`config.mk`:
```
export PLATFORM = ihp-sg13g2
export DESIGN_NAME = pipe_hazard_ctrl_flat
export DESIGN_NICKNAME = d
export VERILOG_FILES = /design/src/rtl/pipe_hazard_ctrl_if.sv /design/src/rtl/pipe_hazard_ctrl.sv /design/src/flat_wrapper.sv
export SDC_FILE = /design/constraint.sdc
export NUM_CORES = 1
export LEC_CHECK = 0
export BUFFER_PORTS_ARGS = -buffer_cell sg13g2_buf_2
export CAP_MARGIN = 0
export CORE_AREA = 24 24 87 90
export CTS_BUF_LIST = sg13g2_buf_8
export DETAILED_ROUTE_END_ITERATION = 7
export DIE_AREA = 0 0 111 114
export PLACE_DENSITY = 0.66
export SETUP_SLACK_MARGIN = 0.3
export SYNTH_ARGS = -nofsm -noshare
export SYNTH_HDL_FRONTEND = slang
export SYNTH_SLANG_ARGS = --single-unit
```
`constraint.sdc`:
```
create_clock -name clk -period 3 [get_ports clk]
set_clock_uncertainty 0.1 [all_clocks]
set_input_delay 0.15 -clock clk [delete_from_list [all_inputs] [get_ports clk]]
set_output_delay 0.15 -clock clk [all_outputs]
set_load 0.03 [all_outputs]
```
`src/rtl/pipe_hazard_ctrl_if.sv`:
```
`default_nettype none
// ============================================================================
//  Module      : pipe_hazard_ctrl_if
//  Description : Signal bundle between the 5-stage datapath and the pipeline
//                sequencing controller. The controller takes the slave
//                modport. The datapath, or a testbench, takes the master
//                modport.
//                Optional macro PIPE_CTRL_PERF_EN adds the performance
//                counter outputs.
//  Revision    : 1.0 - initial release
// ============================================================================
interface pipe_hazard_ctrl_if;
  // Hazard sources from the datapath
  logic [4:0]  id_rs_addr;
  logic [4:0]  id_rt_addr;
  logic        id_uses_rt;
  logic        ex_mem_read;
  logic [4:0]  ex_rt_addr;
  logic        mem_branch_taken;
  logic        mem_jump;
  logic        mem_access;
  logic        dmem_ready;
  logic        halt_req;
  logic        resume;
  // Pipeline register controls
  logic        pc_en;
  logic        if_id_en;
  logic        id_ex_en;
  logic        ex_mem_en;
  logic        mem_wb_en;
  logic        if_id_flush;
  logic        id_ex_flush;
  logic        ex_mem_flush;
  // Status
  logic        halted;
  logic        err_timeout;
  logic [1:0]  state;
`ifdef PIPE_CTRL_PERF_EN
  logic [31:0] perf_stall;
  logic [31:0] perf_flush;
  logic [31:0] perf_wait;
`endif

  modport master (
    output id_rs_addr, id_rt_addr, id_uses_rt, ex_mem_read, ex_rt_addr,
           mem_branch_taken, mem_jump, mem_access, dmem_ready, halt_req, resume,
    input  pc_en, if_id_en, id_ex_en, ex_mem_en, mem_wb_en,
           if_id_flush, id_ex_flush, ex_mem_flush, halted, err_timeout, state
`ifdef PIPE_CTRL_PERF_EN
           , perf_stall, perf_flush, perf_wait
`endif
  );

  modport slave (
    input  id_rs_addr, id_rt_addr, id_uses_rt, ex_mem_read, ex_rt_addr,
           mem_branch_taken, mem_jump, mem_access, dmem_ready, halt_req, resume,
    output pc_en, if_id_en, id_ex_en, ex_mem_en, mem_wb_en,
           if_id_flush, id_ex_flush, ex_mem_flush, halted, err_timeout, state
`ifdef PIPE_CTRL_PERF_EN
           , perf_stall, perf_flush, perf_wait
`endif
  );
endinterface
`default_nettype wire

```
`src/rtl/pipe_hazard_ctrl.sv`:
```
`default_nettype none
// ============================================================================
//  Module      : pipe_hazard_ctrl
//  Description : Pipeline sequencing controller for the 5-stage MIPS core.
//                It owns every enable and flush line of the PC and the
//                pipeline registers. It handles memory-wait freeze, MEM-stage
//                redirect, load-use bubbles and the debug
//                halt/drain/resume sequence.
//                Optional macro PIPE_CTRL_PERF_EN adds the stall, flush and
//                wait event counters.
//  Revision    : 1.0 - initial release
// ============================================================================
module pipe_hazard_ctrl #(
  parameter int DRAIN_CYCLES = 4,
  parameter int WAIT_TIMEOUT = 255
) (
  input  wire               clk,
  input  wire               reset,
  pipe_hazard_ctrl_if.slave bus
);

  localparam int DRAIN_W = (DRAIN_CYCLES > 1) ? $clog2(DRAIN_CYCLES) : 1;
  localparam int WAIT_W  = (WAIT_TIMEOUT > 1) ? $clog2(WAIT_TIMEOUT + 1) : 1;
  localparam logic [DRAIN_W-1:0] C_DRAIN_LAST = DRAIN_W'(DRAIN_CYCLES - 1);
  localparam logic [WAIT_W-1:0]  C_WAIT_LAST  = WAIT_W'(WAIT_TIMEOUT - 1);

  typedef enum logic [1:0] {
    ST_RUN    = 2'd0,
    ST_DRAIN  = 2'd1,
    ST_HALTED = 2'd2
  } state_t;

  state_t              state_q, state_d;
  logic [DRAIN_W-1:0]  drain_q, drain_d;
  logic [WAIT_W-1:0]   wait_q,  wait_d;
  logic                err_q,   err_d;

  logic w_freeze;
  logic w_redirect;
  logic w_load_use;
  logic w_pc_en, w_if_id_en, w_id_ex_en, w_ex_mem_en, w_mem_wb_en;
  logic w_if_id_flush, w_id_ex_flush, w_ex_mem_flush;

  assign w_freeze   = bus.mem_access & ~bus.dmem_ready;
  assign w_redirect = bus.mem_branch_taken | bus.mem_jump;
  assign w_load_use = bus.ex_mem_read && (bus.ex_rt_addr != 5'd0) &&
                      ((bus.ex_rt_addr == bus.id_rs_addr) ||
                       (bus.id_uses_rt && (bus.ex_rt_addr == bus.id_rt_addr)));

  // State, counter and sticky error registers.
  always_ff @(posedge clk or posedge reset) begin
    if (reset) begin
      state_q <= ST_RUN;
      drain_q <= '0;
      wait_q  <= '0;
      err_q   <= 1'b0;
    end else begin
      state_q <= state_d;
      drain_q <= drain_d;
      wait_q  <= wait_d;
      err_q   <= err_d;
    end
  end

  // Next state: freeze holds the sequence and runs the wait timer. Otherwise
  // the halt/drain/resume sequence advances.
  always_comb begin
    state_d = state_q;
    drain_d = drain_q;
    wait_d  = '0;
    err_d   = err_q;
    if ((state_q != ST_HALTED) && w_freeze) begin
      if (wait_q == C_WAIT_LAST) begin
        err_d   = 1'b1;
        state_d = ST_HALTED;
      end else begin
        wait_d = wait_q + 1'b1;
      end
    end else begin
      case (state_q)
        ST_RUN: begin
          // A halt request that meets any hazard is dropped, not queued.
          if (bus.halt_req && !w_redirect && !w_load_use) begin
            state_d = ST_DRAIN;
            drain_d = '0;
          end
        end
        ST_DRAIN: begin
          if (drain_q == C_DRAIN_LAST) begin
            state_d = ST_HALTED;
          end else begin
            drain_d = drain_q + 1'b1;
          end
        end
        ST_HALTED: begin
          if (bus.resume && !err_q) begin
            state_d = ST_RUN;
          end
        end
        default: state_d = ST_RUN;
      endcase
    end
  end

  // Enable and flush decode in priority order. The result is valid in the
  // same cycle as the hazard.
  // A load-use hazard inside DRAIN still stalls. The stalled ID instruction
  // is kept and not flushed, so the PC held for resume stays consistent.
  always_comb begin
    w_pc_en        = 1'b1;
    w_if_id_en     = 1'b1;
    w_id_ex_en     = 1'b1;
    w_ex_mem_en    = 1'b1;
    w_mem_wb_en    = 1'b1;
    w_if_id_flush  = 1'b0;
    w_id_ex_flush  = 1'b0;
    w_ex_mem_flush = 1'b0;
    if (reset || (state_q == ST_HALTED) || w_freeze) begin
      w_pc_en     = 1'b0;
      w_if_id_en  = 1'b0;
      w_id_ex_en  = 1'b0;
      w_ex_mem_en = 1'b0;
      w_mem_wb_en = 1'b0;
    end else if (w_redirect) begin
      w_if_id_flush  = 1'b1;
      w_id_ex_flush  = 1'b1;
      w_ex_mem_flush = 1'b1;
    end else if (w_load_use) begin
      w_pc_en       = 1'b0;
      w_if_id_en    = 1'b0;
      w_id_ex_flush = 1'b1;
    end else if (state_q == ST_DRAIN) begin
      w_pc_en       = 1'b0;
      w_if_id_flush = 1'b1;
    end
  end

  assign bus.pc_en        = w_pc_en;
  assign bus.if_id_en     = w_if_id_en;
  assign bus.id_ex_en     = w_id_ex_en;
  assign bus.ex_mem_en    = w_ex_mem_en;
  assign bus.mem_wb_en    = w_mem_wb_en;
  assign bus.if_id_flush  = w_if_id_flush;
  assign bus.id_ex_flush  = w_id_ex_flush;
  assign bus.ex_mem_flush = w_ex_mem_flush;
  assign bus.halted       = ~reset & (state_q == ST_HALTED);
  assign bus.err_timeout  = err_q;
  assign bus.state        = state_q;

`ifdef PIPE_CTRL_PERF_EN
  logic        w_active;
  logic [31:0] perf_stall_q, perf_flush_q, perf_wait_q;

  assign w_active = (state_q != ST_HALTED);

  // Event counters follow the same qualified decode that drives the enables.
  // They wrap naturally at 2^32.
  always_ff @(posedge clk or posedge reset) begin
    if (reset) begin
      perf_stall_q <= 32'd0;
      perf_flush_q <= 32'd0;
      perf_wait_q  <= 32'd0;
    end else if (w_active) begin
      if (w_freeze) begin
        perf_wait_q <= perf_wait_q + 32'd1;
      end else if (w_redirect) begin
        perf_flush_q <= perf_flush_q + 32'd1;
      end else if (w_load_use) begin
        perf_stall_q <= perf_stall_q + 32'd1;
      end
    end
  end

  assign bus.perf_stall = perf_stall_q;
  assign bus.perf_flush = perf_flush_q;
  assign bus.perf_wait  = perf_wait_q;
`else
  // Performance counters are not built in this configuration.
`endif

endmodule
`default_nettype wire

```
`src/flat_wrapper.sv`:
```
// flat-port wrapper written by rule: the top's interface ports become plain ports
module pipe_hazard_ctrl_flat 
#(
  parameter int DRAIN_CYCLES = 4,
  parameter int WAIT_TIMEOUT = 255
)
  (clk, reset, bus_id_rs_addr, bus_id_rt_addr, bus_id_uses_rt, bus_ex_mem_read, bus_ex_rt_addr, bus_mem_branch_taken, bus_mem_jump, bus_mem_access, bus_dmem_ready, bus_halt_req, bus_resume, bus_pc_en, bus_if_id_en, bus_id_ex_en, bus_ex_mem_en, bus_mem_wb_en, bus_if_id_flush, bus_id_ex_flush, bus_ex_mem_flush, bus_halted, bus_err_timeout, bus_state);
  pipe_hazard_ctrl_if bus_i ();
  input  wire clk;
  input  wire reset;
  input wire logic [$bits(bus_i.id_rs_addr)-1:0] bus_id_rs_addr;
  input wire logic [$bits(bus_i.id_rt_addr)-1:0] bus_id_rt_addr;
  input wire logic [$bits(bus_i.id_uses_rt)-1:0] bus_id_uses_rt;
  input wire logic [$bits(bus_i.ex_mem_read)-1:0] bus_ex_mem_read;
  input wire logic [$bits(bus_i.ex_rt_addr)-1:0] bus_ex_rt_addr;
  input wire logic [$bits(bus_i.mem_branch_taken)-1:0] bus_mem_branch_taken;
  input wire logic [$bits(bus_i.mem_jump)-1:0] bus_mem_jump;
  input wire logic [$bits(bus_i.mem_access)-1:0] bus_mem_access;
  input wire logic [$bits(bus_i.dmem_ready)-1:0] bus_dmem_ready;
  input wire logic [$bits(bus_i.halt_req)-1:0] bus_halt_req;
  input wire logic [$bits(bus_i.resume)-1:0] bus_resume;
  output wire logic [$bits(bus_i.pc_en)-1:0] bus_pc_en;
  output wire logic [$bits(bus_i.if_id_en)-1:0] bus_if_id_en;
  output wire logic [$bits(bus_i.id_ex_en)-1:0] bus_id_ex_en;
  output wire logic [$bits(bus_i.ex_mem_en)-1:0] bus_ex_mem_en;
  output wire logic [$bits(bus_i.mem_wb_en)-1:0] bus_mem_wb_en;
  output wire logic [$bits(bus_i.if_id_flush)-1:0] bus_if_id_flush;
  output wire logic [$bits(bus_i.id_ex_flush)-1:0] bus_id_ex_flush;
  output wire logic [$bits(bus_i.ex_mem_flush)-1:0] bus_ex_mem_flush;
  output wire logic [$bits(bus_i.halted)-1:0] bus_halted;
  output wire logic [$bits(bus_i.err_timeout)-1:0] bus_err_timeout;
  output wire logic [$bits(bus_i.state)-1:0] bus_state;
  assign bus_i.id_rs_addr = bus_id_rs_addr;
  assign bus_i.id_rt_addr = bus_id_rt_addr;
  assign bus_i.id_uses_rt = bus_id_uses_rt;
  assign bus_i.ex_mem_read = bus_ex_mem_read;
  assign bus_i.ex_rt_addr = bus_ex_rt_addr;
  assign bus_i.mem_branch_taken = bus_mem_branch_taken;
  assign bus_i.mem_jump = bus_mem_jump;
  assign bus_i.mem_access = bus_mem_access;
  assign bus_i.dmem_ready = bus_dmem_ready;
  assign bus_i.halt_req = bus_halt_req;
  assign bus_i.resume = bus_resume;
  assign bus_pc_en = bus_i.pc_en;
  assign bus_if_id_en = bus_i.if_id_en;
  assign bus_id_ex_en = bus_i.id_ex_en;
  assign bus_ex_mem_en = bus_i.ex_mem_en;
  assign bus_mem_wb_en = bus_i.mem_wb_en;
  assign bus_if_id_flush = bus_i.if_id_flush;
  assign bus_id_ex_flush = bus_i.id_ex_flush;
  assign bus_ex_mem_flush = bus_i.ex_mem_flush;
  assign bus_halted = bus_i.halted;
  assign bus_err_timeout = bus_i.err_timeout;
  assign bus_state = bus_i.state;
  pipe_hazard_ctrl #(.DRAIN_CYCLES(DRAIN_CYCLES), .WAIT_TIMEOUT(WAIT_TIMEOUT)) u_core (.clk(clk), .reset(reset), .bus(bus_i));
endmodule
```
Yosys cells after proc, flatten, opt, wreduce, memory -nomap -nowiden
Index checks and enable logic that the tools add are counted.
Storage, ports and cells
  bits in registers: 13
  bits in latches: 0
  RAM bits: 0
  memory bits (read-only): 0
  input port bits: 25
  output and inout port bits: 12
  logic and storage cells: 72
  memories kept: 0
Cells by class
  add/sub/neg operators: 2
  multipliers: 0
  divide/modulo/power cells: 0
  order comparisons: 0
  equal/unequal tests: 13
  shift-type cells: 0
  multiplexer cells: 28
  bitwise logic cells: 6
  reductions and logical operators: 19
Operators by type and width (number)
  1-bit 2-to-1 mux: 17
  8-bit 2-to-1 mux: 2
  2-bit 2-to-1 mux: 7
  5-bit == test: 2
  3-bit by 1-bit inequality test with 1-bit output, second input constant: 3
  8-bit by 1-bit adder with 8-bit output, second input constant: 1
  8-bit == test, second input constant: 1
  4-bit AND reduction: 2
  1-bit logical AND: 7
  2-bit inequality test, second input constant: 3
  2-bit one-hot mux with 3 select lines: 1
  5-bit nonzero test: 1
  2-bit == test, second input constant: 2
  2-bit one-hot mux with 2 select lines: 1
  1-bit zero test: 3
  1-bit logical OR: 3
  1-bit NOT: 3
  2-bit by 1-bit adder with 2-bit output, second input constant: 1
  1-bit AND: 2
  2-bit by 1-bit == test with 1-bit output, second input constant: 1
  2-bit zero test: 1
  2-bit by 1-bit inequality test with 1-bit output, second input constant: 1
  2-bit AND reduction: 1
  2-bit nonzero test: 1
  1-bit bitwise OR: 1

Depth between registers and ports, before layout
Gate-level depths: netlist (run 1).
  word-level depth: 9
  mapped depth: 5
  mapped depth without buffers: 5

Worst setup path before layout (run 1)
OpenSTA, ideal clock, no wires.
  path kind: reg-to-output
  start: reg u_core.state_q[0], in the netlist u_core.bus.state[0]
  end: out bus_if_id_flush
  data arrival time: 1.129 ns
  required time: 2.750 ns
  setup slack: 1.621 ns
  cell stages (with the launch flop): 5
  path buffers: 0
  cell sequence: dfrbpq_1 > nor2b_1 > nor3_2 > nand3b_1 > o21ai_1
Between the ends
  word-level cells in the longest chain between the ends: 5
Ends and longest elaborated chain
  start, declared: RTL line pipe_hazard_ctrl.sv:33  | state_t state_q, state_d;
  start signal, assigned: RTL line pipe_hazard_ctrl.sv:58  | state_q <= state_d;
  2-bit by 1-bit == test with 1-bit output: RTL line pipe_hazard_ctrl.sv:132  | end else if (state_q == ST_DRAIN) begin
  1-bit 2-to-1 mux: RTL line pipe_hazard_ctrl.sv:132
  1-bit 2-to-1 mux: RTL line pipe_hazard_ctrl.sv:128  | end else if (w_load_use) begin
  1-bit 2-to-1 mux: RTL line pipe_hazard_ctrl.sv:124  | end else if (w_redirect) begin
  1-bit 2-to-1 mux *: RTL line pipe_hazard_ctrl.sv:118  | if (reset || (state_q == ST_HALTED) || w_freeze) begin
  end, declared: RTL line flat_wrapper.sv:27  | output wire logic [$bits(bus_i.if_id_flush)-1:0] bus_if_id_flush;
Mark *: on every way between the ends. The rest lies on a longest branch, timed or not.

Worst setup path after layout (run 1)
  start: reg u_core.state_q[1], in the netlist u_core.bus.state[1]
  end: out bus_if_id_flush
The elaborated chain is that of the path after synthesis.

==> impl_summary.txt, run 1 <==
----------------------------------------------------
[Final layout]
  Antenna Diode Count ... 0
  Most frequent standard cell in the layout excluding fill and tap cells ... buf_2
  Area growth from synthesis to layout ... 26.24%
  Storage cell area ... approximately 640 µm²
  Post-route core utilization ... 50.95%
  Fill cell total of the finished layout ... 220
  Post-route standard cell area excluding fillers ... approximately 0.0019 mm²
  Layout cell share with drive strength beyond 1 ... a little under a third
  Area taken by multi-input logic gates ... around 840 µm²
  Leading cell types in the layout, fill and taps excluded ... 36 x buf_2, 17 x nor2_1, 13 x dfrbpq_1
  Net count, final ... ~170

[Power and ir drop]
  Cell area power density ... 284.2 mW/mm²
  Highest ir drop seen on vdd ... around 1.6 mV
  Final Power ... about 0.00055 W
  Standby leakage power ... ~130 nW

[Detailed routing]
  Total via count after detailed routing ... between 700 and 800
  DR DRC count ... 0
  TritonRoute pass-1 iters ... 3
  First-iteration detailed-routing DRC count ... 43
  WL final ... about 3300 µm
  Antenna viol nets, final ... 0
  Drt via density ... ~5.3
  Wire length per cell after detailed routing ... 23.25 µm

[Synthesis]
  Nets in the synthesized netlist ... 128
  Area of the mapped netlist ... approximately 0.0015 mm²
  Average cell area after synthesis ... 14.90 µm²
  Yosys warnings ... 1
  Cell types occupying the most area after synthesis ... dfrbpq_1 41%, xor2_1 10%, nor2_1 8.0%, o21ai_1 5.3%, xnor2_1 4.7%
  Part of the Yosys area used for sequential elements ... 41.49%
  Portion of synthesized cell area occupied by the leading cell type ... 41.49%
  Number of synthesized register bits ... 13
  Cell taking the most area after synthesis ... dfrbpq_1
  Most used flip-flop cell after synthesis ... dfrbpq_1
  Count of mapped cells out of synthesis ... a little over 100
  Unique masters post-synth ... 24

[Floorplan]
  Die outline width ... 111 µm
  Site Rows ... 16
  Initial Utilization ... 40.36%
  # IOs ... 37
  Vertical extent of the die ... 114 µm
  Taps Inserted ... 0
  Overall die area ... 0.01265 mm²
  Core box area ... 0.003803 mm²

[Place]
  HPWL after detailed placement ... 2835 µm
  Gp weighted congestion ... approximately 0.56
  Placed inst area ... between 0.0015 and 0.002 mm²
  Number of buffers inserted by port buffering ... 36

[Global routing]
  Wire length of the first global-routing pass ... between 5000 and 6000 µm
  Antenna violations before repair ... 0
  Number of global-route vias before repair ... between 800 and 900
  Gr usage total ... under 10%
  Sum of overflow across all layers after global routing ... 0
  Pin count of the biggest net entering global routing ... 9

[Timing]
  Portion of the clock cycle consumed by the worst path in the final layout ... a little over two fifths
  Worst hold margin ... 164.6 ps
  Timing-limited maximum frequency ... around 770 MHz
  Pins over their fanout limit ... 0
  Final count of pins violating max slew ... 0
  Transition time at the pin with the least slew margin ... roughly 230 ps
  Worst max-slew margin expressed relative to the limit ... 90.98%
  Final setup viols ... 0
  Setup TNS ... 0 ps
  Fin crit period ... about 1300 ps
  RSZ-0062 raised after global routing ... false
  Hold Fails Final Rpt ... 0

[Status]
  Result of the run ... completed

[Clock tree]
  Clock insertion delay at the later pin of the skew report ... 130 ps
  Number of H-tree branching levels ... 1
  Post-CTS setup repair buffer count ... 0
  Clock sink count ... 13
  CTS clock-pin slew for the worst setup and hold paths ... about 30 ps
  Number of buffers on the longest clock path ... 2
  Number of buffers inserted for hold repair after clock tree synthesis ... 0
  Post-cts sizing count ... 0
  Buffer type at the clock tree root ... buf_8
  CTS tree ... built
  CTS buffer count ... 3

[Setup path]
  Minimum setup slack among reg-to-reg paths ... around 1900 ps
  Slowest cell on the critical path ... dfrbpq_1
  Crit Path Category ... reg2out
  Buffer and inverter count on the worst path ... 1
  Cell family with most CP delay ... simple AND/OR/NAND/NOR gates
  Critical path fanouts, max ... 8
  Crit path arrival time ... approximately 1100 ps
  End of the worst register-to-register path ... u_core.wait_q[3]
  CP Cell Sequence ... nor2b_1, nor3_2, nand3b_1, o21ai_1, buf_2
  Worst EP required ... between 2000 and 3000 ps
  Worst reg2reg startpoint ... u_core.wait_q[5]
  Setup crit start kind ... register
  Nature of the critical path endpoint ... output port
  Worst reg-to-reg path cell count ... 4
  Slowest Stage Delay on Critical Path ... 230 ps

[Hold path]
  Hold Path Stages ... 4
  Hold Path Sink ... u_core.bus.state[1]
  Worst hold path type ... in2reg
  Worst Min Path Start ... bus_resume

[Job]
  Maximum Capacitance Violations ... 0

----------------------------------------------------
[synthesized netlist by cell type (2+ instances only)]
cell and instances:
nand3_1 2, nand4_1 2, o21ai_1 9, inv_1 8, nand2_1 4, a21oi_1 6
and2_1 7, xor2_1 11, nor4_2 2, buf_1 2, dfrbpq_1 13, nor3_1 2
xnor2_1 5, nand2b_1 4, nor2_1 17
[how the worst max path moves through the flow]
stage	startpoint	slack, ps	cells past startpoint	endpoint
after floorplan	u_core.bus.state[0]	1620	4	bus_if_id_flush
after global placement	bus_ex_rt_addr[0]	1820	7	bus_if_id_flush
after detailed placement	bus_ex_rt_addr[0]	1800	7	bus_pc_en
after CTS	u_core.bus.state[1]	1690	5	bus_if_id_flush
after global routing	u_core.bus.state[1]	1580	5	bus_if_id_flush
final	u_core.bus.state[1]	1700	5	bus_if_id_flush
[metal layers]
layer	vias to the layer above	share of wire, %	wire length (µm)	global-route usage [%]
Metal1	431	-	-	-
Metal2	323	49	1636	9.333
Metal3	4	50	1671	6.536
Metal4	0	0.51	17	0
Metal5	-	0	0	0
[stage by stage]
stage	setup slack, ps	cells
4_1_cts	1688	143
3_5_place_dp	1798	139
2_1_floorplan	1621	103
5_1_grt	1579	143
3_3_place_gp	1816	139
6_report	1697	143
[registers in the layout, indices dropped and copies added (netlist names)]
signal / cells
u_core.bus.err_timeout: 1
u_core.bus.state: 2
u_core.wait_q: 8
u_core.drain_q: 2
[cell type report]
class / count / share of cell area [%]
inverter: 8 / 2.247
multi-input combinational: 80 / 43.35
timing repair buffer: 38 / 17.60
clock buffer: 3 / 3.652
sequential: 13 / 32.87
clock inverter: 1 / 0.2809
[report_power, final]
| part | internal, W | switching, W | total (W) |
|---|---|---|---|
| sequential | 0.000270 | 0.0000167 | 0.000287 |
| clock | 0.0000747 | 0.0000405 | 0.000115 |
| combinational | 0.0000602 | 0.0000886 | 0.000149 |
[cell families after synthesis]
group	share of synthesized area, %
buffers and inverters	3.783
DFF	41.49
xor gates and xnor gates	15.13
and+or+nand+nor	28.25
AOI/OAI and AO/OA	11.35
[worst min-delay path, cell delays in order]
cell and delay (ps):
buf_2 50, a21oi_1 50, a21oi_1 50, a21oi_1 60
No activity file was read; power rests on OpenSTA's default activity.
==> run 2, diff against run 1 <==
--- a/config.mk
+++ b/config.mk
@@ -5,13 +5,14 @@
 export SDC_FILE = /design/constraint.sdc
 export NUM_CORES = 1
 export LEC_CHECK = 0
+export ABC_AREA = 1
 export BUFFER_PORTS_ARGS = -buffer_cell sg13g2_buf_2
 export CAP_MARGIN = 0
 export CORE_AREA = 24 24 87 90
 export CTS_BUF_LIST = sg13g2_buf_8
 export DETAILED_ROUTE_END_ITERATION = 7
 export DIE_AREA = 0 0 111 114
-export PLACE_DENSITY = 0.66
+export PLACE_DENSITY = 0.71
 export SETUP_SLACK_MARGIN = 0.3
 export SYNTH_ARGS = -nofsm -noshare
 export SYNTH_HDL_FRONTEND = slang
==> constraint.sdc (replaced) <==
create_clock -name clk -period 1.1 [get_ports clk]
set_clock_uncertainty 0.1 [all_clocks]
set_input_delay 0.055 -clock clk [delete_from_list [all_inputs] [get_ports clk]]
set_output_delay 0.055 -clock clk [all_outputs]
set_load 0.03 [all_outputs]
==> impl_summary.txt, run 2 <==
----------------------------------------------------
[Status]
  Result of the run ... finished with violations (was completed)
  Violated checks ... negative setup slack

[Synthesis]
  Cell types occupying the most area after synthesis ... dfrbpq_1 39%, nand2_1 11%, nor2_1 9.8%, inv_1 6.7%, nor3_1 5.0% (was dfrbpq_1 41%, xor2_1 10%, nor2_1 8.0%, o21ai_1 5.3%, xnor2_1 4.7%)
  Most frequent cell after synthesis ... nand2_1 (was nor2_1)
  Unique masters post-synth ... 22 (was 24)
  Average cell area after synthesis ... 12.38 µm² (was 14.90 µm²)
  Area of the mapped netlist ... 0.001622 mm² (was 0.001535 mm²)
  Yosys warnings ... 1 (unchanged)
  Count of mapped cells out of synthesis ... 131 (was 103)
  Most used flip-flop cell after synthesis ... dfrbpq_1 (unchanged)
  Part of the Yosys area used for sequential elements ... 39.26% (was 41.49%)
  Commonest cells in the netlist ... 24 x nand2_1, 22 x nor2_1, 20 x inv_1 (was 17 x nor2_1, 13 x dfrbpq_1, 11 x xor2_1)
  Nets in the synthesized netlist ... 156 (was 128)
  Main combinational cell family by area after synthesis ... simple AND/OR/NAND/NOR gates (unchanged)
  Synthesized-area fraction occupied by and/or/nand/nor cells ... 39.60% (was 28.25%)
  Share of cell area taken by muxes after synthesis ... 0% (unchanged)
  Fraction of synthesized cell area in xor and xnor cells ... 6.264% (was 15.13%)
  Portion of synthesized cell area occupied by the leading cell type ... 39.26% (was 41.49%)
  Post-synthesis compound-gate area fraction ... 6.597% (was 11.35%)
  Number of synthesized register bits ... 13 (unchanged)
  Cell taking the most area after synthesis ... dfrbpq_1 (unchanged)

[Floorplan]
  Core box area ... 0.003803 mm² (unchanged)
  Site Rows ... 16 (unchanged)
  Initial Utilization ... 42.65% (was 40.36%)
  Vertical extent of the die ... 114 µm (unchanged)
  Taps Inserted ... 0 (unchanged)
  Die outline width ... 111 µm (unchanged)
  Overall die area ... 0.01265 mm² (unchanged)
  # IOs ... 37 (unchanged)

[Job]
  Maximum Capacitance Violations ... 0 (unchanged)

[Power and ir drop]
  Final Power ... 0.002112 W (was 0.0005507 W)
  Cell area power density ... 764.4 mW/mm² (was 284.2 mW/mm²)
  Standby leakage power ... 95.52 nW (was 126.9 nW)
  Highest ir drop seen on vdd ... 1.956 mV (was 1.649 mV)

[Setup path]
  Crit Path Category ... reg2out (unchanged)
  Critical path fanouts, max ... 3 (was 8)
  Slowest cell on the critical path ... dfrbpq_2 (was dfrbpq_1)
  CP Cell Sequence ... inv_2, nor2_2, nor3_2, buf_1, a21oi_2, a21oi_2, buf_8 (was nor2b_1, nor3_2, nand3b_1, o21ai_1, buf_2)
  Crit path arrival time ... 950 ps (was 1050 ps)
  Worst setup endpoint ... bus_if_id_flush (unchanged)
  Worst reg-to-reg path cell count ... 9 (was 4)
  Setup crit start kind ... register (unchanged)
  Worst reg2reg startpoint ... u_core.bus.state[1] (was u_core.wait_q[5])
  End of the worst register-to-register path ... u_core.bus.state[1] (was u_core.wait_q[3])
  Minimum setup slack among reg-to-reg paths ... 30 ps (was 1890 ps)
  Slowest Stage Delay on Critical Path ... 180 ps (was 230 ps)
  Nature of the critical path endpoint ... output port (unchanged)
  Critical path startpoint ... u_core.bus.state[1] (unchanged)
  Worst EP required ... 940 ps (was 2750 ps)
  Cell seen most often among critical-path stages ... a21oi_2

[Timing]
  Setup slack after layout ... -5.662 ps (was 1697 ps)
  Transition time at the pin with the least slew margin ... 191.4 ps (was 226.3 ps)
  RSZ-0062 raised after global routing ... true (was false)
  Final setup viols ... 2 (was 0)
  Pins over their fanout limit ... 0 (unchanged)
  Portion of the clock cycle consumed by the worst path in the final layout ... 100.5%
  Worst max-slew margin expressed relative to the limit ... 92.37% (was 90.98%)
  Final count of pins violating max slew ... 0 (unchanged)
  Fin crit period ... about 1100 ps
  Timing-limited maximum frequency ... around 900 MHz
  Hold Fails Final Rpt ... 0 (unchanged)

[Final layout]
  Leading cell types in the layout, fill and taps excluded ... 25 x buf_2, 19 x nand2_1, 19 x buf_1 (was 36 x buf_2, 17 x nor2_1, 13 x dfrbpq_1)
  Register with the most flip-flops ... u_core.wait_q (unchanged)
  Antenna Diode Count ... 0 (unchanged)
  Post-route standard cell area excluding fillers ... 0.002763 mm² (was 0.001938 mm²)
  Most frequent standard cell in the layout excluding fill and tap cells ... buf_2 (unchanged)
  Net count, final ... 222 (was 169)
  Number of flip-flops in the largest register ... 8 (unchanged)
  Area growth from synthesis to layout ... 70.36% (was 26.24%)
  Layout cell share with drive strength beyond 1 ... 50.00% (was 30.07%)

[Global routing]
  Top Usage Layer GRT ... Metal2 (unchanged)
  Antenna violations before repair ... 0 (unchanged)
  Metal2 track demand over resource in global routing ... 14.31% (was 9.333%)
  Metal3 track utilization from global routing ... 6.905% (was 6.536%)
  Gr usage total ... 5.045% (was 3.878%)
  Wire length of the first global-routing pass ... 6926 µm (was 5313 µm)
  Pin count of the biggest net entering global routing ... 8 (was 9)
  Number of global-route vias before repair ... 1069 (was 841)
  Metal4 capacity usage during global routing ... 0% (unchanged)
  Sum of overflow across all layers after global routing ... 0 (unchanged)

[Detailed routing]
  Antenna viol nets, final ... 0 (unchanged)
  WL final ... 4908 µm (was 3325 µm)
  First-iteration detailed-routing DRC count ... 96 (was 43)
  Wire length per cell after detailed routing ... 25.04 µm (was 23.25 µm)
  Total via count after detailed routing ... 1072 (was 758)
  TritonRoute pass-1 iters ... 4 (was 3)
  Drt via density ... 5.469 (was 5.301)
  DR DRC count ... 0 (unchanged)

[Hold path]
  Hold Path Stages ... 5 (was 4)
  Worst hold path type ... in2reg (unchanged)

[Place]
  HPWL after detailed placement ... 3209 µm (was 2835 µm)
  Placed inst area ... 0.002096 mm² (was 0.001862 mm²)
  Gp weighted congestion ... 0.5296 (was 0.5591)
  Number of buffers inserted by port buffering ... 36 (unchanged)

[Clock tree]
  Number of H-tree branching levels ... 1 (unchanged)
  Buffer type at the clock tree root ... buf_8 (unchanged)
  CTS buffer count ... 3 (unchanged)
  CTS tree ... built (unchanged)
  CTS clock-pin slew for the worst setup and hold paths ... 30 ps (about the same)
  Number of buffers on the longest clock path ... 2 (unchanged)
  Clock insertion delay at the later pin of the skew report ... 130 ps (about the same)
  Clock sink count ... 13 (unchanged)

----------------------------------------------------
==> run 2: cell types whose count changed in the layout (fill, tap and decap cells not counted), sizes merged, moves of 2 or more <==
cell,previous run,this run
a21oi,6,8
and2,7,1
buf,41,66
inv,9,22
nand2,4,31
nor2,17,24
nor3,3,10
o21ai,9,2
xnor2,5,3
xor2,11,4
==> run 2: worst min-delay path by stage <==
stage | start | end | slack (ps)
floorplan | reset | bus_ex_mem_en | 80
global placement | u_core.wait_q[0] | u_core.wait_q[0] | 170
detailed placement | u_core.wait_q[0] | u_core.wait_q[0] | 170
CTS | bus_halt_req | u_core.bus.state[0] | 150
global route | bus_resume | u_core.bus.state[1] | 220
finish | bus_resume | u_core.bus.state[1] | 190
==> run 2: logic make-up (layout without fill, tap and decap cells) <==
kind of cell	after synthesis	count (layout)
AND/OR/NAND/NOR	77	77
buffers and inverters	23	88
flip-flops	13	13
AO/OA/AOI/OAI	11	11
XOR/XNOR	7	7
==> run 2: through the flow <==
| step | worst slack (ps) | cells | util, % | hold WS (ps) | setup TNS (ps) |
|---|---|---|---|---|---|
| 3_5_place_dp | -10.62 | 171 | 55.11 | 173.1 | -10.62 |
| 2_1_floorplan | -136.3 | 131 | - | 77.05 | -396.3 |
| 6_report | -5.662 | 196 | 72.66 | 189.9 | -6.216 |
| 4_1_cts | 60.95 | 190 | 68.56 | 152.0 | 0 |
| 5_1_grt | -69.57 | 196 | 72.66 | 219.4 | -414.9 |
| 3_3_place_gp | 35.35 | 171 | 55.11 | 173.5 | 0 |
==> run 2: critical path, delay by kind of cell (launching register included) <==
kind,cells,cell delay (ps)
buf+inv,3,250
simple gates,2,220
flops,1,180
compound gates,2,170
==> run 2: per-layer routing <==
metal   routed length (µm)  vias to the layer above  part of all wire, %
Metal5                   0                        -                    0
Metal4                  63                        0                  1.3
Metal3                1849                       17                   38
Metal2                2994                      509                   61
Metal1                   -                      546                    -
==> run 2: cell type report <==
type,instances,area [µm²]
fillers,163,1040
clock inverters,1,5.443
clock buffers,3,70.76
repair buffers,63,907.2
inverters,21,143.3
flip-flops and latches,13,642.3
multi-input cells,95,994.3
==> run 2: power breakdown <==
part	switching, W	internal [W]	total [W]
Combinational	0.000521	0.000470	0.000991
Clock	0.000118	0.000204	0.000322
Sequential	0.0000428	0.000756	0.000799
==> run 2: what timing repair did <==
| action | CTS | global route |
|---|---|---|
| setup buffers | 15 | 6 |
| hold buffers | 0 | 0 |
| setup endpoints to repair | 21 | 23 |
| gates resized for setup | 37 | 15 |
| pin swaps | 23 | 5 |
==> run 3, diff against run 2 <==
==> constraint.sdc (replaced) <==
create_clock -name clk -period 1.1 [get_ports clk]
set_clock_uncertainty 0.1 [all_clocks]
set_input_delay 0.11 -clock clk [delete_from_list [all_inputs] [get_ports clk]]
set_output_delay 0.11 -clock clk [all_outputs]
set_load 0.03 [all_outputs]
==> impl_summary.txt, run 3 (synthesis gave the netlist of run 2 again) <==
----------------------------------------------------
[Setup path]
  Crit path arrival time ... 1130 ps (was 950 ps)
  Worst reg2reg startpoint ... u_core.bus.state[0] (was u_core.bus.state[1])
  Critical path fanouts, max ... 6 (was 3)
  Nature of the critical path endpoint ... register (was output port)
  Minimum setup slack among reg-to-reg paths ... -120 ps (was 30 ps)
  Crit Path Category ... reg2reg (was reg2out)
  Worst reg-to-reg path cell count ... 9 (unchanged)
  Worst EP required ... 1010 ps (was 940 ps)
  Setup crit start kind ... register (unchanged)
  End of the worst register-to-register path ... u_core.bus.state[1] (unchanged)

[Floorplan]
  Taps Inserted ... 0 (unchanged)
  Die outline width ... 111 µm (unchanged)
  Core box area ... 0.003803 mm² (unchanged)
  Overall die area ... 0.01265 mm² (unchanged)
  Site Rows ... 16 (unchanged)
  Vertical extent of the die ... 114 µm (unchanged)
  Initial Utilization ... 42.65% (unchanged)
  # IOs ... 37 (unchanged)

[Global routing]
  Top Usage Layer GRT ... Metal2 (unchanged)
  Metal3 track utilization from global routing ... 6.223% (was 6.905%)
  Metal4 capacity usage during global routing ... 0.1543% (was 0%)
  Number of global-route vias before repair ... 1038 (was 1069)
  Metal2 track demand over resource in global routing ... 14.58% (was 14.31%)
  Sum of overflow across all layers after global routing ... 0 (unchanged)
  Wire length of the first global-routing pass ... 6760 µm (was 6926 µm)
  Pin count of the biggest net entering global routing ... 9 (was 8)
  Antenna violations before repair ... 0 (unchanged)
  Gr usage total ... 4.938% (was 5.045%)

[Final layout]
  Antenna Diode Count ... 0 (unchanged)
  Register with the most flip-flops ... u_core.wait_q (unchanged)
  Post-route core utilization ... 69.56% (was 72.66%)
  Most frequent standard cell in the layout excluding fill and tap cells ... buf_2 (unchanged)
  Layout cell share with drive strength beyond 1 ... 46.67% (was 50.00%)
  Area growth from synthesis to layout ... 63.09% (was 70.36%)
  Post-route standard cell area excluding fillers ... 0.002645 mm² (was 0.002763 mm²)
  Area taken by multi-input logic gates ... 979.8 µm² (was 994.3 µm²)
  Number of flip-flops in the largest register ... 8 (unchanged)
  Leading cell types in the layout, fill and taps excluded ... 25 x buf_2, 21 x nand2_1, 19 x buf_1 (was 25 x buf_2, 19 x nand2_1, 19 x buf_1)
  Net count, final ... 221 (was 222)
  Fill cell total of the finished layout ... 171 (was 163)
  Storage cell area ... 644.1 µm² (was 642.3 µm²)

[Detailed routing]
  Wire length per cell after detailed routing ... 24.94 µm (was 25.04 µm)
  DR DRC count ... 0 (unchanged)
  First-iteration detailed-routing DRC count ... 70 (was 96)
  TritonRoute pass-1 iters ... 4 (unchanged)
  Drt via density ... 5.523 (was 5.469)
  Antenna viol nets, final ... 0 (unchanged)
  WL final ... 4863 µm (was 4908 µm)
  Total via count after detailed routing ... 1077 (was 1072)

[Place]
  Placement Setup Slack ... -65.25 ps (was -10.62 ps)
  HPWL after detailed placement ... 3264 µm (was 3209 µm)
  Number of buffers inserted by port buffering ... 36 (unchanged)
  Gp weighted congestion ... 0.5082 (was 0.5296)
  Placed inst area ... 0.002110 mm² (was 0.002096 mm²)

[Clock tree]
  Clock insertion delay at the later pin of the skew report ... 130 ps (about the same)
  CTS buffer count ... 3 (unchanged)
  Number of buffers on the longest clock path ... 2 (unchanged)
  Buffer type at the clock tree root ... buf_8 (unchanged)
  CTS clock-pin slew for the worst setup and hold paths ... 30 ps (about the same)
  CTS tree ... built (unchanged)
  Number of H-tree branching levels ... 1 (unchanged)
  Clock sink count ... 13 (unchanged)
  Number of buffers inserted for hold repair after clock tree synthesis ... 0 (unchanged)

[Timing]
  Worst max-slew margin expressed relative to the limit ... 92.11% (was 92.37%)
  Portion of the clock cycle consumed by the worst path in the final layout ... 111.3% (was 100.5%)
  Pins over their fanout limit ... 0 (unchanged)
  Final setup viols ... 12 (was 2)
  Final count of pins violating max slew ... 0 (unchanged)
  Fin crit period ... 1224 ps (was 1106 ps)
  Timing-limited maximum frequency ... 817.0 MHz (was 904.4 MHz)
  Transition time at the pin with the least slew margin ... 197.9 ps (was 191.4 ps)
  Worst hold margin ... 200.8 ps (was 189.9 ps)
  Hold Fails Final Rpt ... 0 (unchanged)
  Setup slack after layout ... -124.0 ps (was -5.662 ps)
  RSZ-0062 raised after global routing ... true (unchanged)

[Status]
  Violated checks ... negative setup slack (unchanged)
  Result of the run ... finished with violations (unchanged)

[Hold path]
  Hold Path Stages ... 1 (was 5)
  Worst Min Path Start ... u_core.wait_q[0] (was bus_resume)
  Worst hold path type ... reg2reg (was in2reg)
  Hold Path Sink ... u_core.wait_q[0] (was u_core.bus.state[1])

[Power and ir drop]
  Final Power ... 0.002114 W (was 0.002112 W)
  Highest ir drop seen on vdd ... 9.675 mV (was 1.956 mV)
  Standby leakage power ... 99.68 nW (was 95.52 nW)
  Cell area power density ... 799.2 mW/mm² (was 764.4 mW/mm²)

[Job]
  Maximum Capacitance Violations ... 0 (unchanged)

----------------------------------------------------
==> run 3: area by class of cell <==
type	instances	share of cell area [%]
inverters	21	4.938
repair buffers	62	30.80
multi-input cells	95	37.04
flip-flops and latches	13	24.35
clock inverters	1	0.2058
clock buffers	3	2.675
==> run 3: worst max-delay path by stage <==
| stage | start | end | cells after the start |
|---|---|---|---|
| floorplan | u_core.bus.state[1] | bus_if_id_flush | 7 |
| global placement | bus_ex_rt_addr[3] | u_core.bus.state[1] | 15 |
| detailed placement | bus_ex_rt_addr[3] | u_core.bus.state[1] | 15 |
| CTS | u_core.bus.state[1] | bus_pc_en | 7 |
| global route | u_core.bus.state[0] | u_core.bus.state[1] | 9 |
| finish | u_core.bus.state[0] | u_core.bus.state[1] | 9 |
==> run 3: through the flow <==
step	setup TNS [ps]	instances
2_1_floorplan	-561.3	131
3_3_place_gp	-68.69	172
3_5_place_dp	-234.7	172
4_1_cts	0	191
5_1_grt	-1284	195
6_report	-381.7	195
==> run 3: where the power goes <==
group / internal, W / switching, W
logic: 0.000443 / 0.000548
clock network: 0.000204 / 0.000118
registers: 0.000757 / 0.0000450
total: 0.00140 / 0.000711
==> run 3: repair_timing <==
item	in CTS	in global routing
endpoints found under the setup margin	23	24
setup buffers	15	4
pin swaps	7	6
gates resized for setup	24	17
==> run 3: critical path: stages (launching register included) <==
cell	delay, ps
dfrbpq_2	190
buf_1	140
inv_1	60
nor2_1	90
inv_1	60
nor2_1	120
a22oi_1	160
nand2_2	90
nand2_1	60
nand2_1	40
==> run 3: routing by layer <==
layer   part of all wire [%]  vias to the layer above  routed length [µm]
Metal5                 0.021                        -                   1
Metal4                   4.1                        2                 200
Metal3                    35                       38                1694
Metal2                    61                      495                2967
Metal1                     -                      542                   -
